==> src/rtl/cnt_pkg.sv <==
// Shared constants and types for the signed 10-bit event counter family.
// Used by the counter, its checker and the BCD display converter.
//   CNT_W / BCD_W       : counter sample width and packed 3-digit BCD width
//   CNT_MIN / CNT_MAX   : legal counter window (inclusive, signed)
//   CNT_INV             : forbidden counter value
//   CNT_RST             : counter reset value
//   conv_state_t        : state encoding of the BCD converter FSM
package cnt_pkg;

    localparam int CNT_W   = 10;
    localparam int BCD_W   = 12;

    localparam int CNT_MIN = -230;
    localparam int CNT_MAX = 235;
    localparam int CNT_INV = -11;
    localparam int CNT_RST = -50;

    typedef enum logic [1:0] {
        IDLE,
        SHIFT,
        DONE
    } conv_state_t;

endpackage

==> src/rtl/cnt_bcd_converter_if.sv <==
// Handshake bundle between the counter sample producer, the BCD converter
// and the display/logging consumer.
//   in_valid / in_ready  : sample handshake (producer -> converter)
//   cnt                  : signed counter sample
//   out_valid / out_ready: result handshake (converter -> consumer)
//   sign, bcd, range_err : conversion result
// modport slave  : the converter side
// modport master : the environment (producer + consumer) side
interface cnt_bcd_converter_if;
    import cnt_pkg::*;

    logic                    in_valid;
    logic                    in_ready;
    logic signed [CNT_W-1:0] cnt;
    logic                    out_valid;
    logic                    out_ready;
    logic                    sign;
    logic [BCD_W-1:0]        bcd;
    logic                    range_err;

    modport slave (
        input  in_valid,
        input  cnt,
        input  out_ready,
        output in_ready,
        output out_valid,
        output sign,
        output bcd,
        output range_err
    );

    modport master (
        output in_valid,
        output cnt,
        output out_ready,
        input  in_ready,
        input  out_valid,
        input  sign,
        input  bcd,
        input  range_err
    );

endinterface

==> src/rtl/cnt_bcd_converter_bcd_digit_adj.sv <==
// One double-dabble digit correction: a BCD digit of 5 or more gets +3 so
// that the following left shift carries correctly into the next digit.
//   d : current BCD digit
//   q : corrected digit (only meaningful for d <= 9)
module bcd_digit_adj (
    input  logic [3:0] d,
    output logic [3:0] q
);

    assign q = (d >= 4'd5) ? (d + 4'd3) : d;

endmodule

==> src/rtl/cnt_bcd_converter.sv <==
// Converts one signed counter sample at a time into sign + 3 packed BCD
// digits of its magnitude using a sequential double-dabble engine
// (one iteration per clock, 10 iterations per sample). Also flags samples
// outside [MIN, MAX] or equal to INV; flagged samples are still converted.
//   clk : clock, all state updates on posedge
//   rst : asynchronous active-low reset
//   bus : handshake bundle (slave side), see cnt_bcd_converter_if
// Parameters MIN / MAX / INV : legal window and forbidden value.
module cnt_bcd_converter
    import cnt_pkg::*;
#(
    parameter int MIN = CNT_MIN,
    parameter int MAX = CNT_MAX,
    parameter int INV = CNT_INV
) (
    input  logic               clk,
    input  logic               rst,
    cnt_bcd_converter_if.slave bus
);

    // Limits narrowed to the sample width so the compares stay signed 10-bit.
    localparam logic signed [CNT_W-1:0] MIN_V = MIN[CNT_W-1:0];
    localparam logic signed [CNT_W-1:0] MAX_V = MAX[CNT_W-1:0];
    localparam logic signed [CNT_W-1:0] INV_V = INV[CNT_W-1:0];

    conv_state_t            state;
    conv_state_t            next_state;
    logic [3:0]             iter;
    logic [CNT_W-1:0]       mag;
    logic [BCD_W-1:0]       scratch;
    logic                   sign_q;
    logic                   err_q;

    logic signed [CNT_W:0]  cnt_ext;
    logic [CNT_W:0]         mag_wide;
    logic                   cnt_err;
    logic [BCD_W-1:0]       adj;
    logic                   unused_bits;

    // Magnitude is formed one bit wider than the sample so that -512
    // negates to +512 without wrapping; the result then fits in 10 bits.
    assign cnt_ext  = {bus.cnt[CNT_W-1], bus.cnt};
    assign mag_wide = cnt_ext[CNT_W] ? CNT_W'(0) - cnt_ext : cnt_ext;

    assign cnt_err  = (bus.cnt < MIN_V) || (bus.cnt > MAX_V) || (bus.cnt == INV_V);

    // Per-digit add-3 correction applied before every shift.
    bcd_digit_adj u_adj_ones (
        .d (scratch[3:0]),
        .q (adj[3:0])
    );

    bcd_digit_adj u_adj_tens (
        .d (scratch[7:4]),
        .q (adj[7:4])
    );

    bcd_digit_adj u_adj_hundreds (
        .d (scratch[11:8]),
        .q (adj[11:8])
    );

    // The top magnitude bit is always zero after negation and the top BCD
    // bit is shifted out; neither carries information.
    assign unused_bits = ^{mag_wide[CNT_W], adj[BCD_W-1]};

    // State register.
    always_ff @(posedge clk or negedge rst) begin
        if (!rst) begin
            state <= IDLE;
        end else begin
            state <= next_state;
        end
    end

    // Next-state logic and the handshake outputs, which depend only on state.
    always_comb begin
        next_state    = state;
        bus.in_ready  = 1'b0;
        bus.out_valid = 1'b0;
        case (state)
            IDLE: begin
                bus.in_ready = 1'b1;
                if (bus.in_valid) begin
                    next_state = SHIFT;
                end
            end
            SHIFT: begin
                if (iter == 4'd9) begin
                    next_state = DONE;
                end
            end
            DONE: begin
                bus.out_valid = 1'b1;
                if (bus.out_ready) begin
                    next_state = IDLE;
                end
            end
            default: begin
                next_state = IDLE;
            end
        endcase
    end

    // Datapath: capture the sample on acceptance, then run one double-dabble
    // iteration per SHIFT cycle. In DONE everything holds so the result stays
    // stable under backpressure.
    always_ff @(posedge clk or negedge rst) begin
        if (!rst) begin
            mag     <= '0;
            scratch <= '0;
            sign_q  <= 1'b0;
            err_q   <= 1'b0;
            iter    <= 4'd0;
        end else begin
            case (state)
                IDLE: begin
                    if (bus.in_valid) begin
                        sign_q  <= bus.cnt[CNT_W-1];
                        mag     <= mag_wide[CNT_W-1:0];
                        err_q   <= cnt_err;
                        scratch <= '0;
                        iter    <= 4'd0;
                    end
                end
                SHIFT: begin
                    scratch <= {adj[BCD_W-2:0], mag[CNT_W-1]};
                    mag     <= {mag[CNT_W-2:0], 1'b0};
                    iter    <= iter + 4'd1;
                end
                default: begin
                end
            endcase
        end
    end

    assign bus.sign      = sign_q;
    assign bus.bcd       = scratch;
    assign bus.range_err = err_q;

endmodule

==> src/flat_wrapper.sv <==
// flat-port wrapper written by rule: the top's interface ports become plain ports
module cnt_bcd_converter_flat import cnt_pkg::*;
#(
    parameter int MIN = CNT_MIN,
    parameter int MAX = CNT_MAX,
    parameter int INV = CNT_INV
)
  (clk, rst, bus_in_valid, bus_cnt, bus_out_ready, bus_in_ready, bus_out_valid, bus_sign, bus_bcd, bus_range_err);
  cnt_bcd_converter_if bus_i ();
  input  logic clk;
  input  logic rst;
  input wire logic [$bits(bus_i.in_valid)-1:0] bus_in_valid;
  input wire logic [$bits(bus_i.cnt)-1:0] bus_cnt;
  input wire logic [$bits(bus_i.out_ready)-1:0] bus_out_ready;
  output wire logic [$bits(bus_i.in_ready)-1:0] bus_in_ready;
  output wire logic [$bits(bus_i.out_valid)-1:0] bus_out_valid;
  output wire logic [$bits(bus_i.sign)-1:0] bus_sign;
  output wire logic [$bits(bus_i.bcd)-1:0] bus_bcd;
  output wire logic [$bits(bus_i.range_err)-1:0] bus_range_err;
  assign bus_i.in_valid = bus_in_valid;
  assign bus_i.cnt = bus_cnt;
  assign bus_i.out_ready = bus_out_ready;
  assign bus_in_ready = bus_i.in_ready;
  assign bus_out_valid = bus_i.out_valid;
  assign bus_sign = bus_i.sign;
  assign bus_bcd = bus_i.bcd;
  assign bus_range_err = bus_i.range_err;
  cnt_bcd_converter #(.MIN(MIN), .MAX(MAX), .INV(INV)) u_core (.clk(clk), .rst(rst), .bus(bus_i));
endmodule
==> config.mk <==
export PLATFORM = ihp-sg13g2
export DESIGN_NAME = cnt_bcd_converter_flat
export DESIGN_NICKNAME = d
export VERILOG_FILES = /design/src/rtl/cnt_pkg.sv /design/src/rtl/cnt_bcd_converter_if.sv /design/src/rtl/cnt_bcd_converter_bcd_digit_adj.sv /design/src/rtl/cnt_bcd_converter.sv /design/src/flat_wrapper.sv
export SDC_FILE = /design/constraint.sdc
export NUM_CORES = 1
export LEC_CHECK = 0
export BUFFER_PORTS_ARGS = -buffer_cell sg13g2_buf_2
export CAP_MARGIN = 10
export CORE_ASPECT_RATIO = 0.7
export CORE_UTILIZATION = 25
export CTS_CLUSTER_SIZE = 6
export DETAILED_ROUTE_END_ITERATION = 7
export HOLD_SLACK_MARGIN = 0.03
export PLACE_DENSITY_LB_ADDON = 0.3
export SETUP_SLACK_MARGIN = 0.1
export SYNTH_ARGS = -nofsm -noshare
export SYNTH_HDL_FRONTEND = slang
export SYNTH_SLANG_ARGS = --single-unit
==> constraint.sdc <==
create_clock -name clk -period 1.25 [get_ports clk]
set_input_delay 0.25 -clock clk [delete_from_list [all_inputs] [get_ports clk]]
set_output_delay 0.25 -clock clk [all_outputs]
set_load 0.005 [all_outputs]
==> reports/qor.json, run 1 <==
{
  "global_route": {
    "grt_start_max_net_pins": 9,
    "global_route.overflow_total": 0,
    "first_global_vias": 1560,
    "grt_antenna_before_repair": 0,
    "grtUsageTotal_pct": 4.19,
    "grt_first_pass_wirelength_mm": 9.77
  },
  "sta": {
    "final-hold-violation-count": 0,
    "finalSetupViolCount": 0,
    "fmax_ghz": 0.958,
    "worst_slew_margin_rel_pct": 87.6,
    "fanout_violations": 0,
    "setup-tns-final_ns": 0,
    "finalHoldWorstSlack_ns": 0.238,
    "setup_repair_after_global_routing_missed_its_margin": "true",
    "tightest_slew_ns": 0.310,
    "min_period_over_period_pct": 83.5,
    "timing.final.max_slew_violations": 0,
    "fin_skew_ns": 0.00385,
    "finalWorstPathRequiredPeriod_ns": 1.04
  },
  "setup_path": {
    "crit_arrival_ns": 0.79,
    "critPathMaxFanout": 8,
    "crit_path_end_kind": "primary output",
    "worst_setup_path_start_kind": "flip-flop",
    "worst-setup-path-type": "flip-flop to primary output",
    "critPathRequiredTime_ns": 1.00
  },
  "route": {
    "wl_per_cell_um": 24.4,
    "metal4_length_um": 29,
    "dr.first_iter.drc_count": 65,
    "num_vias": 1456,
    "totalWireLength_mm": 6.03,
    "detailed_routing_wirelength_on_metal2_mm": 3.02,
    "drt_pass1_iterations": 4,
    "ant_nets": 0,
    "routed-wl-metal3_mm": 2.98,
    "vias_per_cell": 5.89,
    "remaining_drc_errors": 0
  },
  "clock_tree": {
    "clk_latency_ns": 0.22,
    "clock_tree_buffer_depth": 2,
    "clkTransAtPathRegs_ns": 0.04,
    "ctsHtreeMaxLevel": 3,
    "tritoncts": "built",
    "cts_root_buffer": "buf_4",
    "clkSinkCount": 30,
    "number_of_post_cts_setup_repair_buffers": 0,
    "tritoncts.num_buffers": 9
  },
  "final_layout": {
    "stdcell_count": 247,
    "multi_input_comb_area_sq_um": 1400,
    "antenna-diode-count": 0,
    "layout-drive-gt1-share_pct": 21.9,
    "final_net_count": 261,
    "finish.utilization_pct": 30.9,
    "syn2layout_area_growth_pct": 16.2,
    "layout.area.seq_sq_um": 1470,
    "fillers": 781
  },
  "flow_run": {
    "cap_viol_max_count": 0
  },
  "floorplanning": {
    "floorplan.die_area_sq_um": 21200,
    "die_w_um": 167,
    "ioPinCount": 30,
    "floorplan.die.height_um": 127,
    "num_tap_cells": 0,
    "rows": 23,
    "floorplan.initialDensity_pct": 26.6,
    "design.core.area_sq_um": 11400
  },
  "synthesis": {
    "synth_fp_nets": 210,
    "synth_top_area_share_pct": 48.5,
    "biggest_area_contributors_in_the_synthesized_netlist": "dfrbpq_1 49%, o21ai_1 9.6%, nand2_1 4.3%",
    "synth_warnings": 1,
    "synthMostInstantiatedCell": "o21ai_1",
    "synth.cell_area_sq_um": 3030,
    "ys_types": 29,
    "post_synth.cell_area_avg_sq_um": 15.5,
    "ys_seq_area_share_pct": 48.5,
    "synth_seq_cells": 30,
    "netlist_instances": 196,
    "synth-main-ff-cell": "dfrbpq_1",
    "synth_commonest_cells": "32 x o21ai_1, 30 x dfrbpq_1, 18 x nand2_1",
    "synth_top_area_cell": "dfrbpq_1"
  },
  "power": {
    "totalPowerFinal_uw": 3690,
    "p_per_area_nw_per_um2": 1050,
    "static-leakage-power_uw": 0.503,
    "vdd.ir_drop.worst_uv": 17900
  },
  "place": {
    "detailed_place_hpwl_mm": 4.74,
    "numPortBuffers": 29,
    "placed_cells_incl_taps": 236,
    "place_congestion": 0.469
  },
  "status": {
    "status": "complete, no violations"
  },
  "hold_path": {
    "hold_path_class": "input port to flip-flop"
  }
}
[cells in the final DEF, fill, tap and decap left out, types with 4 or more instances in the layout]
cell type  netlist  layout
buf_2            5      35
o21ai_1         32      32
dfrbpq_1        30      30
inv_1           16      17
nand2_1         18      16
nor2_1          15      14
a21oi_1         14      14
buf_1            2      12
buf_4            0      10
a22oi_1          9       9
a21o_1           7       7
nand2b_1         6       6
nor3_1           6       6
xor2_1           6       6
nand3_1          5       5
a221oi_1         4       4
[worst paths after layout]
kind,start,slack (ns),depth (start not counted),end
max,u_core.state[1],0.21,3,bus_out_valid
min,bus_cnt[0],0.24,3,u_core.mag[0]
max reg2reg,u_core.state[0],0.23,6,u_core.bus.bcd[4]
min reg2reg,u_core.mag[9],0.29,2,u_core.mag[9]
max in group asynchronous,rst,0.70,2,u_core.bus.bcd[8]
min in group asynchronous,rst,0.25,1,u_core.bus.range_err
[flip-flops by register name, summed over array words and instances, names as in the netlist]
name	flops
u_core.bus.bcd	12
u_core.bus.range_err	1
u_core.bus.sign	1
u_core.iter	4
u_core.mag	10
u_core.state	2
[worst max-delay path: stages (launching register included)]
cell and delay (ns):
dfrbpq_1 0.29, inv_2 0.09, nor2_1 0.09, buf_2 0.10
[final cells by class]
type / instances / area share, %
clock buffer: 9 / 3.71
clock inverter: 2 / 0.309
inverter: 16 / 2.53
multi-input combinational: 142 / 39.8
sequential: 30 / 41.8
timing repair buffer: 48 / 11.9
[stage by stage]
stage | area (sq um) | setup slack (ns)
4_1_cts | 3500 | 0.123
3_5_place_dp | 3360 | 0.0258
6_report | 3520 | 0.206
3_3_place_gp | 3360 | 0.0591
5_1_grt | 3520 | 0.0804
2_1_floorplan | 3030 | 0.198
[metal layers]
layer   GRT usage (%)  vias up  part of all wire [%]
Metal4              0        0                  0.48
Metal5              0        -                     0
Metal3           7.33        8                    49
Metal2           9.70      640                    50
Metal1              -      808                     -
[cell families (layout without fill, tap and decap cells)]
logic type / after synthesis / in the layout / share of synthesized area [%]
AOI/OAI and AO/OA: 66 / 66 / 21.8
buffers and inverters: 24 / 75 / 5.63
xor gates and xnor gates: 9 / 9 / 4.31
DFF: 30 / 30 / 48.5
muxes: 2 / 2 / 1.26
and+or+nand+nor: 65 / 65 / 18.4
[repair_timing]
item,4_1_cts,5_1_grt
endpoints found under the setup margin,0,18
resized for setup,0,6
hold buffers,0,0
[where the power goes]
part,switching (uW),internal (uW)
sequential,228,1860
combinational,594,517
clock,223,267
total,1040,2650
(Power assumes the default switching activity.)
==> run 2, diff against run 1 <==
==> constraint.sdc (replaced) <==
create_clock -name clk -period 1 [get_ports clk]
set_input_delay 0.2 -clock clk [delete_from_list [all_inputs] [get_ports clk]]
set_output_delay 0.2 -clock clk [all_outputs]
set_load 0.005 [all_outputs]
==> run 2 against run 1 <==
Final cell count grew 8.1%. Design area grew 9.3%. Via count grew 5.8%. Critical path type is now input port to flip-flop.
==> reports/qor.json, run 2 (same netlist as run 1, synthesis figures left out) <==
{
  "power": {
    "vdd.ir_drop.worst": {"value": 11300, "unit": "uV", "change": "was 17,900 uV"},
    "p_per_area": {"value": 1270, "unit": "nW/um^2", "change": "was 1050 nW/um^2"},
    "totalPowerFinal": {"value": 4870, "unit": "uW", "change": "was 3690 uW"},
    "static-leakage-power": {"value": 0.491, "unit": "uW", "change": "was 0.503 uW"}
  },
  "floorplanning": {
    "design.core.area": {"value": 11400, "unit": "sq um", "change": "unchanged"},
    "ioPinCount": {"value": 30, "change": "unchanged"},
    "floorplan.initialDensity": {"value": 26.6, "unit": "%", "change": "unchanged"},
    "num_tap_cells": {"value": 0, "change": "unchanged"},
    "floorplan.die_area": {"value": 21200, "unit": "sq um", "change": "unchanged"},
    "rows": {"value": 23, "change": "unchanged"},
    "die_w": {"value": 167, "unit": "um", "change": "unchanged"},
    "floorplan.die.height": {"value": 127, "unit": "um", "change": "unchanged"}
  },
  "clock_tree": {
    "ctsHtreeMaxLevel": {"value": 3, "change": "unchanged"},
    "clk_latency": {"value": 0.23, "unit": "ns", "change": "was 0.22 ns"},
    "clkTransAtPathRegs": {"value": 0.04, "unit": "ns", "change": "about the same"},
    "tritoncts": {"value": "built", "change": "unchanged"},
    "clkSinkCount": {"value": 30, "change": "unchanged"},
    "tritoncts.num_buffers": {"value": 9, "change": "unchanged"},
    "cts.hold.buffers_added": {"value": 0, "change": "unchanged"},
    "clock_tree_buffer_depth": {"value": 2, "change": "unchanged"},
    "cts_root_buffer": {"value": "buf_4", "change": "unchanged"}
  },
  "setup_path": {
    "worst-setup-path-type": {"value": "input port to flip-flop", "change": "was flip-flop to primary output"},
    "critPathMaxFanout": {"value": 3, "change": "was 8"},
    "critical_path.max_stage_delay": {"value": 0.23, "unit": "ns", "change": "was 0.29 ns"},
    "worst-r2r-cell-count": {"value": 7, "change": "was 6"},
    "cpMaxStageDelayCell": {"value": "or4_1", "change": "was dfrbpq_1"},
    "reg2reg_setup_slack": {"value": 0.11, "unit": "ns", "change": "was 0.23 ns"},
    "crit_path_end_kind": {"value": "flip-flop", "change": "was primary output"},
    "worstReg2RegStart": {"value": "u_core.state[0]", "change": "unchanged"},
    "worst_setup_path_start_kind": {"value": "input port", "change": "was flip-flop"},
    "critPathRequiredTime": {"value": 1.11, "unit": "ns", "change": "was 1.00 ns"},
    "crit_arrival": {"value": 1.02, "unit": "ns", "change": "was 0.79 ns"},
    "cp_cell_sequence": {"value": "buf_16 -> or4_1 -> buf_1 -> o21ai_1 -> xor2_1 -> a221oi_1 -> a21o_1", "change": "was inv_2 -> nor2_1 -> buf_2"},
    "r2r-end": {"value": "u_core.mag[2]", "change": "was u_core.bus.bcd[4]"}
  },
  "sta": {
    "worst_slew_margin_rel": {"value": 92.9, "unit": "%", "change": "was 87.6%"},
    "fanout_violations": {"value": 0, "change": "unchanged"},
    "fin_skew": {"value": 0.00893, "unit": "ns", "change": "was 0.00385 ns"},
    "fmax_ghz": 1.10,
    "finalWorstPathRequiredPeriod_ns": 0.910,
    "tightest_slew": {"value": 0.179, "unit": "ns", "change": "was 0.310 ns"},
    "final-hold-violation-count": {"value": 0, "change": "unchanged"},
    "finalSetupViolCount": {"value": 0, "change": "unchanged"},
    "timing.final.max_slew_violations": {"value": 0, "change": "unchanged"},
    "min_period_over_period_pct": 91.0,
    "setup_repair_after_global_routing_missed_its_margin": {"value": "true", "change": "unchanged"}
  },
  "route": {
    "drt_pass1_iterations": {"value": 4, "change": "unchanged"},
    "totalWireLength": {"value": 6.35, "unit": "mm", "change": "was 6.03 mm"},
    "num_vias": {"value": 1541, "change": "was 1,456"},
    "dr.first_iter.drc_count": {"value": 58, "change": "was 65"},
    "wl_per_cell": {"value": 23.8, "unit": "um", "change": "was 24.4 um"},
    "ant_nets": {"value": 0, "change": "unchanged"},
    "vias_per_cell": {"value": 5.77, "change": "was 5.89"},
    "remaining_drc_errors": {"value": 0, "change": "unchanged"}
  },
  "global_route": {
    "grtUsageTotal": {"value": 4.24, "unit": "%", "change": "was 4.19%"},
    "grt_start_max_net_pins": {"value": 9, "change": "unchanged"},
    "grt_antenna_before_repair": {"value": 0, "change": "unchanged"},
    "grt_first_pass_wirelength": {"value": 9.91, "unit": "mm", "change": "was 9.77 mm"},
    "global_route.overflow_total": {"value": 0, "change": "unchanged"},
    "first_global_vias": {"value": 1610, "change": "was 1,560"}
  },
  "hold_path": {
    "min_delay_worst_endpoint": {"value": "u_core.state[1]", "change": "was u_core.mag[0]"},
    "hold_path_class": {"value": "input port to flip-flop", "change": "unchanged"},
    "worstHoldStart": {"value": "bus_out_ready", "change": "was bus_cnt[0]"},
    "timing.hold.worst_path_depth": {"value": 4, "change": "was 3"}
  },
  "final_layout": {
    "fillers": {"value": 758, "change": "was 781"},
    "mostFrequentLayoutCell": {"value": "buf_2", "change": "unchanged"},
    "max_reg_flops": {"value": 12, "change": "unchanged"},
    "syn2layout_area_growth": {"value": 27.0, "unit": "%", "change": "was 16.2%"},
    "final_net_count": {"value": 281, "change": "was 261"},
    "antenna-diode-count": {"value": 0, "change": "unchanged"},
    "final_cell_mix": {"value": "35 x buf_2, 32 x o21ai_1, 28 x dfrbpq_1", "change": "was 35 x buf_2, 32 x o21ai_1, 30 x dfrbpq_1"},
    "layout-drive-gt1-share": {"value": 27.3, "unit": "%", "change": "was 21.9%"},
    "layout.cell_area.non_filler": {"value": 3850, "unit": "sq um", "change": "was 3520 sq um"}
  },
  "flow_run": {
    "cap_viol_max_count": {"value": 0, "change": "unchanged"}
  },
  "place": {
    "detailed_place_hpwl": {"value": 4.83, "unit": "mm", "change": "was 4.74 mm"},
    "numPortBuffers": {"value": 29, "change": "unchanged"},
    "place_congestion": {"value": 0.468, "change": "was 0.469"},
    "placed_cell_area": {"value": 3500, "unit": "sq um", "change": "was 3360 sq um"}
  },
  "status": {
    "status": {"value": "complete, no violations", "change": "unchanged"}
  }
}
==> run 2: cell count changes in the layout (fill, tap and decap cells not counted), sizes merged <==
cell / delta
buf: +20
==> run 2: report_power, final <==
| group | switching, uW | internal [uW] |
|---|---|---|
| clock | 299 | 334 |
| combinational | 781 | 832 |
| sequential | 292 | 2330 |
==> run 2: routing by layer <==
metal / global-route usage, % / wire length [um] / vias up
Metal3: 7.67 / 3190 / 9
Metal4: 0 / 32 / 0
Metal1: - / - / 848
Metal2: 9.48 / 3130 / 684
Metal5: 0 / 0 / -
==> run 2: worst max path at each step <==
stage,slack [ns],from,to
finish,0.09,bus_cnt[3],u_core.mag[7]
global route,0.05,bus_cnt[3],u_core.mag[6]
CTS,0.09,u_core.state[0],u_core.bus.sign
detailed placement,-0.14,bus_cnt[1],u_core.mag[6]
global placement,-0.11,bus_cnt[1],u_core.mag[6]
floorplan,-0.0009,bus_cnt[1],u_core.mag[6]
==> run 2: cell type report <==
class | instances | area, sq um | share of cell area (%)
Inverter | 16 | 90.7 | 2.36
Timing Repair Buffer | 68 | 728 | 18.9
Multi-Input combinational cell | 142 | 1420 | 36.8
Clock inverter | 2 | 10.9 | 0.283
Sequential cell | 30 | 1470 | 38.3
Clock buffer | 9 | 131 | 3.39
==> run 2: through the flow <==
step,std cells,TNS [ns],hold WS (ns),setup WS [ns],utilization (%)
after floorplan,196,-0.000936,0.264,-0.000936,-
after global placement,250,-0.519,0.289,-0.114,30.8
after detailed placement,250,-0.530,0.291,-0.139,30.8
after CTS,264,0,0.177,0.0870,32.9
after global routing,267,0,0.184,0.0484,33.8
final,267,0,0.191,0.0896,33.8
==> run 2: timing repair <==
| action | CTS | global route |
|---|---|---|
| setup buffers | 3 | 3 |
| resized for setup | 14 | 15 |
| pin swaps | 6 | 6 |
| setup endpoints to repair | 31 | 21 |
==> run 2: worst max-delay path, delay by kind of cell <==
family / cells / cell delay, ns
AOI/OAI and AO/OA: 3 / 0.35
xor gates and xnor gates: 1 / 0.09
buffers and inverters: 2 / 0.14
and+or+nand+nor: 1 / 0.23
==> run 3, diff against run 2 <==
--- a/config.mk
+++ b/config.mk
@@ -5,6 +5,7 @@
 export SDC_FILE = /design/constraint.sdc
 export NUM_CORES = 1
 export LEC_CHECK = 0
+export ABC_AREA = 1
 export BUFFER_PORTS_ARGS = -buffer_cell sg13g2_buf_2
 export CAP_MARGIN = 10
 export CORE_ASPECT_RATIO = 0.7
@@ -14,6 +15,7 @@
 export HOLD_SLACK_MARGIN = 0.03
 export PLACE_DENSITY_LB_ADDON = 0.3
 export SETUP_SLACK_MARGIN = 0.1
+export SKIP_CTS_REPAIR_TIMING = 1
 export SYNTH_ARGS = -nofsm -noshare
 export SYNTH_HDL_FRONTEND = slang
 export SYNTH_SLANG_ARGS = --single-unit
==> run 3 against run 2 <==
Total power is 6.2% higher. Register-to-register slack gained 0.02 ns. Synthesized area is 2.2% higher. Highest routed layer unchanged. Non-clock buffer count decreased by 9. Sequential power shrank 2%. Die area increased by 1.6%. Design area increased by 0.38%. Clock power down 2%. Final cell count grew 5.6%. Sequential share of layout area fell by 0.097 points. Critical path type is now flip-flop to primary output.
==> reports/qor.json, run 3 <==
{
  "setup_path": {
    "worst_setup_path_start_kind": {"value": "flip-flop", "change": "was input port"},
    "worst-setup-path-type": {"value": "flip-flop to primary output", "change": "was input port to flip-flop"},
    "worst-r2r-cell-count": {"value": 9, "change": "was 7"},
    "r2r-end": {"value": "u_core.iter[1]", "change": "was u_core.mag[2]"},
    "critPathMaxFanout": {"value": 4, "change": "was 3"},
    "critPathRequiredTime": {"value": 0.80, "unit": "ns", "change": "was 1.11 ns"},
    "critical_path.endpoint": {"value": "bus_in_ready", "change": "was u_core.mag[7]"},
    "reg2reg_setup_slack": {"value": 0.13, "unit": "ns", "change": "was 0.11 ns"},
    "crit_path_end_kind": {"value": "primary output", "change": "was flip-flop"},
    "crit_arrival": {"value": 0.71, "unit": "ns", "change": "was 1.02 ns"},
    "worstReg2RegStart": {"value": "u_core.state[0]", "change": "unchanged"},
    "crit_path_from": {"value": "u_core.state[0]", "change": "was bus_cnt[3]"}
  },
  "global_route": {
    "grt_first_pass_wirelength": {"value": 9.35, "unit": "mm", "change": "was 9.91 mm"},
    "grt_antenna_before_repair": {"value": 0, "change": "unchanged"},
    "first_global_vias": {"value": 1609, "change": "was 1,610"},
    "grtUsageTotal": {"value": 3.91, "unit": "%", "change": "was 4.24%"},
    "global_route.overflow_total": {"value": 0, "change": "unchanged"},
    "grt_start_max_net_pins": {"value": 9, "change": "unchanged"}
  },
  "sta": {
    "finalSetupViolCount": {"value": 0, "change": "unchanged"},
    "fin_skew": {"value": 0.00489, "unit": "ns", "change": "was 0.00893 ns"},
    "fanout_violations": {"value": 0, "change": "unchanged"},
    "setup-tns-final": {"value": 0, "unit": "ns", "change": "unchanged"},
    "fmax": {"value": 1.10, "unit": "GHz", "change": "about the same"},
    "timing.final.max_slew_violations": {"value": 0, "change": "unchanged"},
    "worst_slew_margin_rel": {"value": 92.1, "unit": "%", "change": "was 92.9%"},
    "setup_repair_after_global_routing_missed_its_margin": {"value": "true", "change": "unchanged"},
    "tightest_slew": {"value": 0.199, "unit": "ns", "change": "was 0.179 ns"},
    "finalWorstPathRequiredPeriod": {"value": 0.910, "unit": "ns", "change": "about the same"},
    "final-hold-violation-count": {"value": 0, "change": "unchanged"},
    "min_period_over_period": {"value": 91.0, "unit": "%", "change": "about the same"}
  },
  "clock_tree": {
    "clkSinkCount": {"value": 30, "change": "unchanged"},
    "tritoncts.num_buffers": {"value": 9, "change": "unchanged"},
    "clkTransAtPathRegs": {"value": 0.04, "unit": "ns", "change": "about the same"},
    "tritoncts": {"value": "built", "change": "unchanged"},
    "clk_latency": {"value": 0.22, "unit": "ns", "change": "was 0.23 ns"},
    "clock_tree_buffer_depth": {"value": 2, "change": "unchanged"},
    "ctsHtreeMaxLevel": {"value": 3, "change": "unchanged"},
    "cts_root_buffer": {"value": "buf_4", "change": "unchanged"}
  },
  "route": {
    "metal4_length": {"value": 18, "unit": "um", "change": "was 32 um"},
    "dr.first_iter.drc_count": {"value": 69, "change": "was 58"},
    "totalWireLength": {"value": 5.96, "unit": "mm", "change": "was 6.35 mm"},
    "drt_pass1_iterations": {"value": 4, "change": "unchanged"},
    "remaining_drc_errors": {"value": 0, "change": "unchanged"},
    "ant_nets": {"value": 0, "change": "unchanged"},
    "num_vias": {"value": 1551, "change": "was 1,541"},
    "detailed_routing_wirelength_on_metal2": {"value": 3.44, "unit": "mm", "change": "was 3.13 mm"},
    "wl_per_cell": {"value": 21.1, "unit": "um", "change": "was 23.8 um"},
    "vias_per_cell": {"value": 5.50, "change": "was 5.77"},
    "routed-wl-metal3": {"value": 2.51, "unit": "mm", "change": "was 3.19 mm"}
  },
  "place": {
    "placed_cells_incl_taps": {"value": 262, "change": "was 250"},
    "numPortBuffers": {"value": 29, "change": "unchanged"},
    "detailed_place_hpwl": {"value": 4.58, "unit": "mm", "change": "was 4.83 mm"},
    "place_congestion": {"value": 0.445, "change": "was 0.468"}
  },
  "floorplanning": {
    "num_tap_cells": {"value": 0, "change": "unchanged"},
    "ioPinCount": {"value": 30, "change": "unchanged"},
    "die_w": {"value": 168, "unit": "um", "change": "was 167 um"},
    "floorplan.die.height": {"value": 128, "unit": "um", "change": "was 127 um"},
    "design.core.area": {"value": 12000, "unit": "sq um", "change": "was 11,400 sq um"},
    "floorplan.initialDensity": {"value": 25.8, "unit": "%", "change": "was 26.6%"},
    "rows": {"value": 24, "change": "was 23"},
    "floorplan.die_area": {"value": 21500, "unit": "sq um", "change": "was 21,200 sq um"}
  },
  "synthesis": {
    "synthMostInstantiatedCell": {"value": "inv_1", "change": "was o21ai_1"},
    "biggest_area_contributors_in_the_synthesized_netlist": {"value": "dfrbpq_1 47%, o21ai_1 9.4%, nand2_1 7.5%", "change": "was dfrbpq_1 49%, o21ai_1 9.6%, nand2_1 4.3%"},
    "ys_seq_area_share": {"value": 47.5, "unit": "%", "change": "was 48.5%"},
    "post_synth.cell_area_avg": {"value": 14.2, "unit": "sq um", "change": "was 15.5 sq um"},
    "synth_top_area_cell": {"value": "dfrbpq_1", "change": "unchanged"},
    "synth-main-ff-cell": {"value": "dfrbpq_1", "change": "unchanged"},
    "ys_types": {"value": 22, "change": "was 29"},
    "netlist_instances": {"value": 218, "change": "was 196"},
    "synth_seq_cells": {"value": 30, "change": "unchanged"},
    "synth_commonest_cells": {"value": "33 x inv_1, 32 x nand2_1, 32 x o21ai_1", "change": "was 32 x o21ai_1, 30 x dfrbpq_1, 18 x nand2_1"},
    "synth.cell_area": {"value": 3100, "unit": "sq um", "change": "was 3030 sq um"},
    "synth_top_area_share": {"value": 47.5, "unit": "%", "change": "was 48.5%"},
    "synth_warnings": {"value": 1, "change": "unchanged"},
    "synth_fp_nets": {"value": 232, "change": "was 210"}
  },
  "final_layout": {
    "syn2layout_area_growth": {"value": 24.8, "unit": "%", "change": "was 27.0%"},
    "mostFrequentLayoutCell": {"value": "inv_1", "change": "was buf_2"},
    "antenna-diode-count": {"value": 0, "change": "unchanged"},
    "max_reg_flops": {"value": 12, "change": "unchanged"},
    "layout-drive-gt1-share": {"value": 27.0, "unit": "%", "change": "was 27.3%"},
    "stdcell_count": {"value": 282, "change": "was 267"},
    "final_net_count": {"value": 296, "change": "was 281"},
    "final_cell_mix": {"value": "35 x inv_1, 34 x buf_2, 32 x o21ai_1", "change": "was 35 x buf_2, 32 x o21ai_1, 28 x dfrbpq_1"}
  },
  "flow_run": {
    "cap_viol_max_count": {"value": 0, "change": "unchanged"}
  },
  "status": {
    "status": {"value": "complete, no violations", "change": "unchanged"}
  },
  "power": {
    "static-leakage-power": {"value": 0.525, "unit": "uW", "change": "was 0.491 uW"},
    "p_per_area": {"value": 1340, "unit": "nW/um^2", "change": "was 1270 nW/um^2"},
    "vdd.ir_drop.worst": {"value": 11500, "unit": "uV", "change": "was 11,300 uV"}
  },
  "hold_path": {
    "hold_path_class": {"value": "input port to flip-flop", "change": "unchanged"}
  }
}
## run 3: area by class of cell
class | count | area, sq um
clock buffer | 9 | 131
clock inverter | 2 | 10.9
fill | 832 | 8160
inverter | 36 | 212
multi-input combinational | 146 | 1380
sequential | 30 | 1480
timing repair buffer | 59 | 655
## run 3: worst min-delay path by stage
stage                      endpoint  cells past startpoint            startpoint  slack (ns)
6_report            u_core.state[1]                      3         bus_out_ready        0.17
5_1_grt             u_core.state[1]                      3         bus_out_ready        0.16
4_1_cts             u_core.state[1]                      3         bus_out_ready        0.16
3_5_place_dp   u_core.bus.range_err                      2  u_core.bus.range_err        0.28
3_3_place_gp          u_core.mag[5]                      2         u_core.mag[5]        0.28
2_1_floorplan        u_core.iter[3]                      1        u_core.iter[3]        0.26
## run 3: routing by layer
layer | track usage, % | vias up | share of wire, %
Metal1 | - | 864 | -
Metal3 | 6.27 | 8 | 42
Metal4 | 0 | 0 | 0.30
Metal2 | 9.86 | 679 | 58
Metal5 | 0 | - | 0
## run 3: per-stage QoR
stage,worst slack [ns],util (%),hold WS [ns],area [sq um],total power (uW)
floorplan,0.135,-,0.265,3100,3620
global placement,0.0341,28.6,0.282,3430,4130
detailed placement,-0.0320,28.6,0.279,3430,4140
CTS,-0.0761,29.8,0.161,3580,4770
global route,0.0289,32.1,0.156,3860,5540
finish,0.0903,32.1,0.172,3860,5170
## run 3: logic make-up after synthesis
family / after synthesis / share of synthesized area [%]
buffers and inverters: 42 / 9.91
XOR/XNOR: 7 / 3.28
AO/OA/AOI/OAI: 59 / 18.1
AND/OR/NAND/NOR: 80 / 21.3
flip-flops: 30 / 47.5
## run 3: where the power goes
part           internal [uW]  switching [uW]  total, uW
registers               2360             215       2570
clock network            334             283        618
logic                    983             997       1980
total                   3680            1500       5170
## run 3: worst max-delay path, cell delays in order (launching register included)
cell and delay [ns]:
dfrbpq_2 0.20, buf_8 0.09, buf_16 0.07, nor2_2 0.05, buf_2 0.08
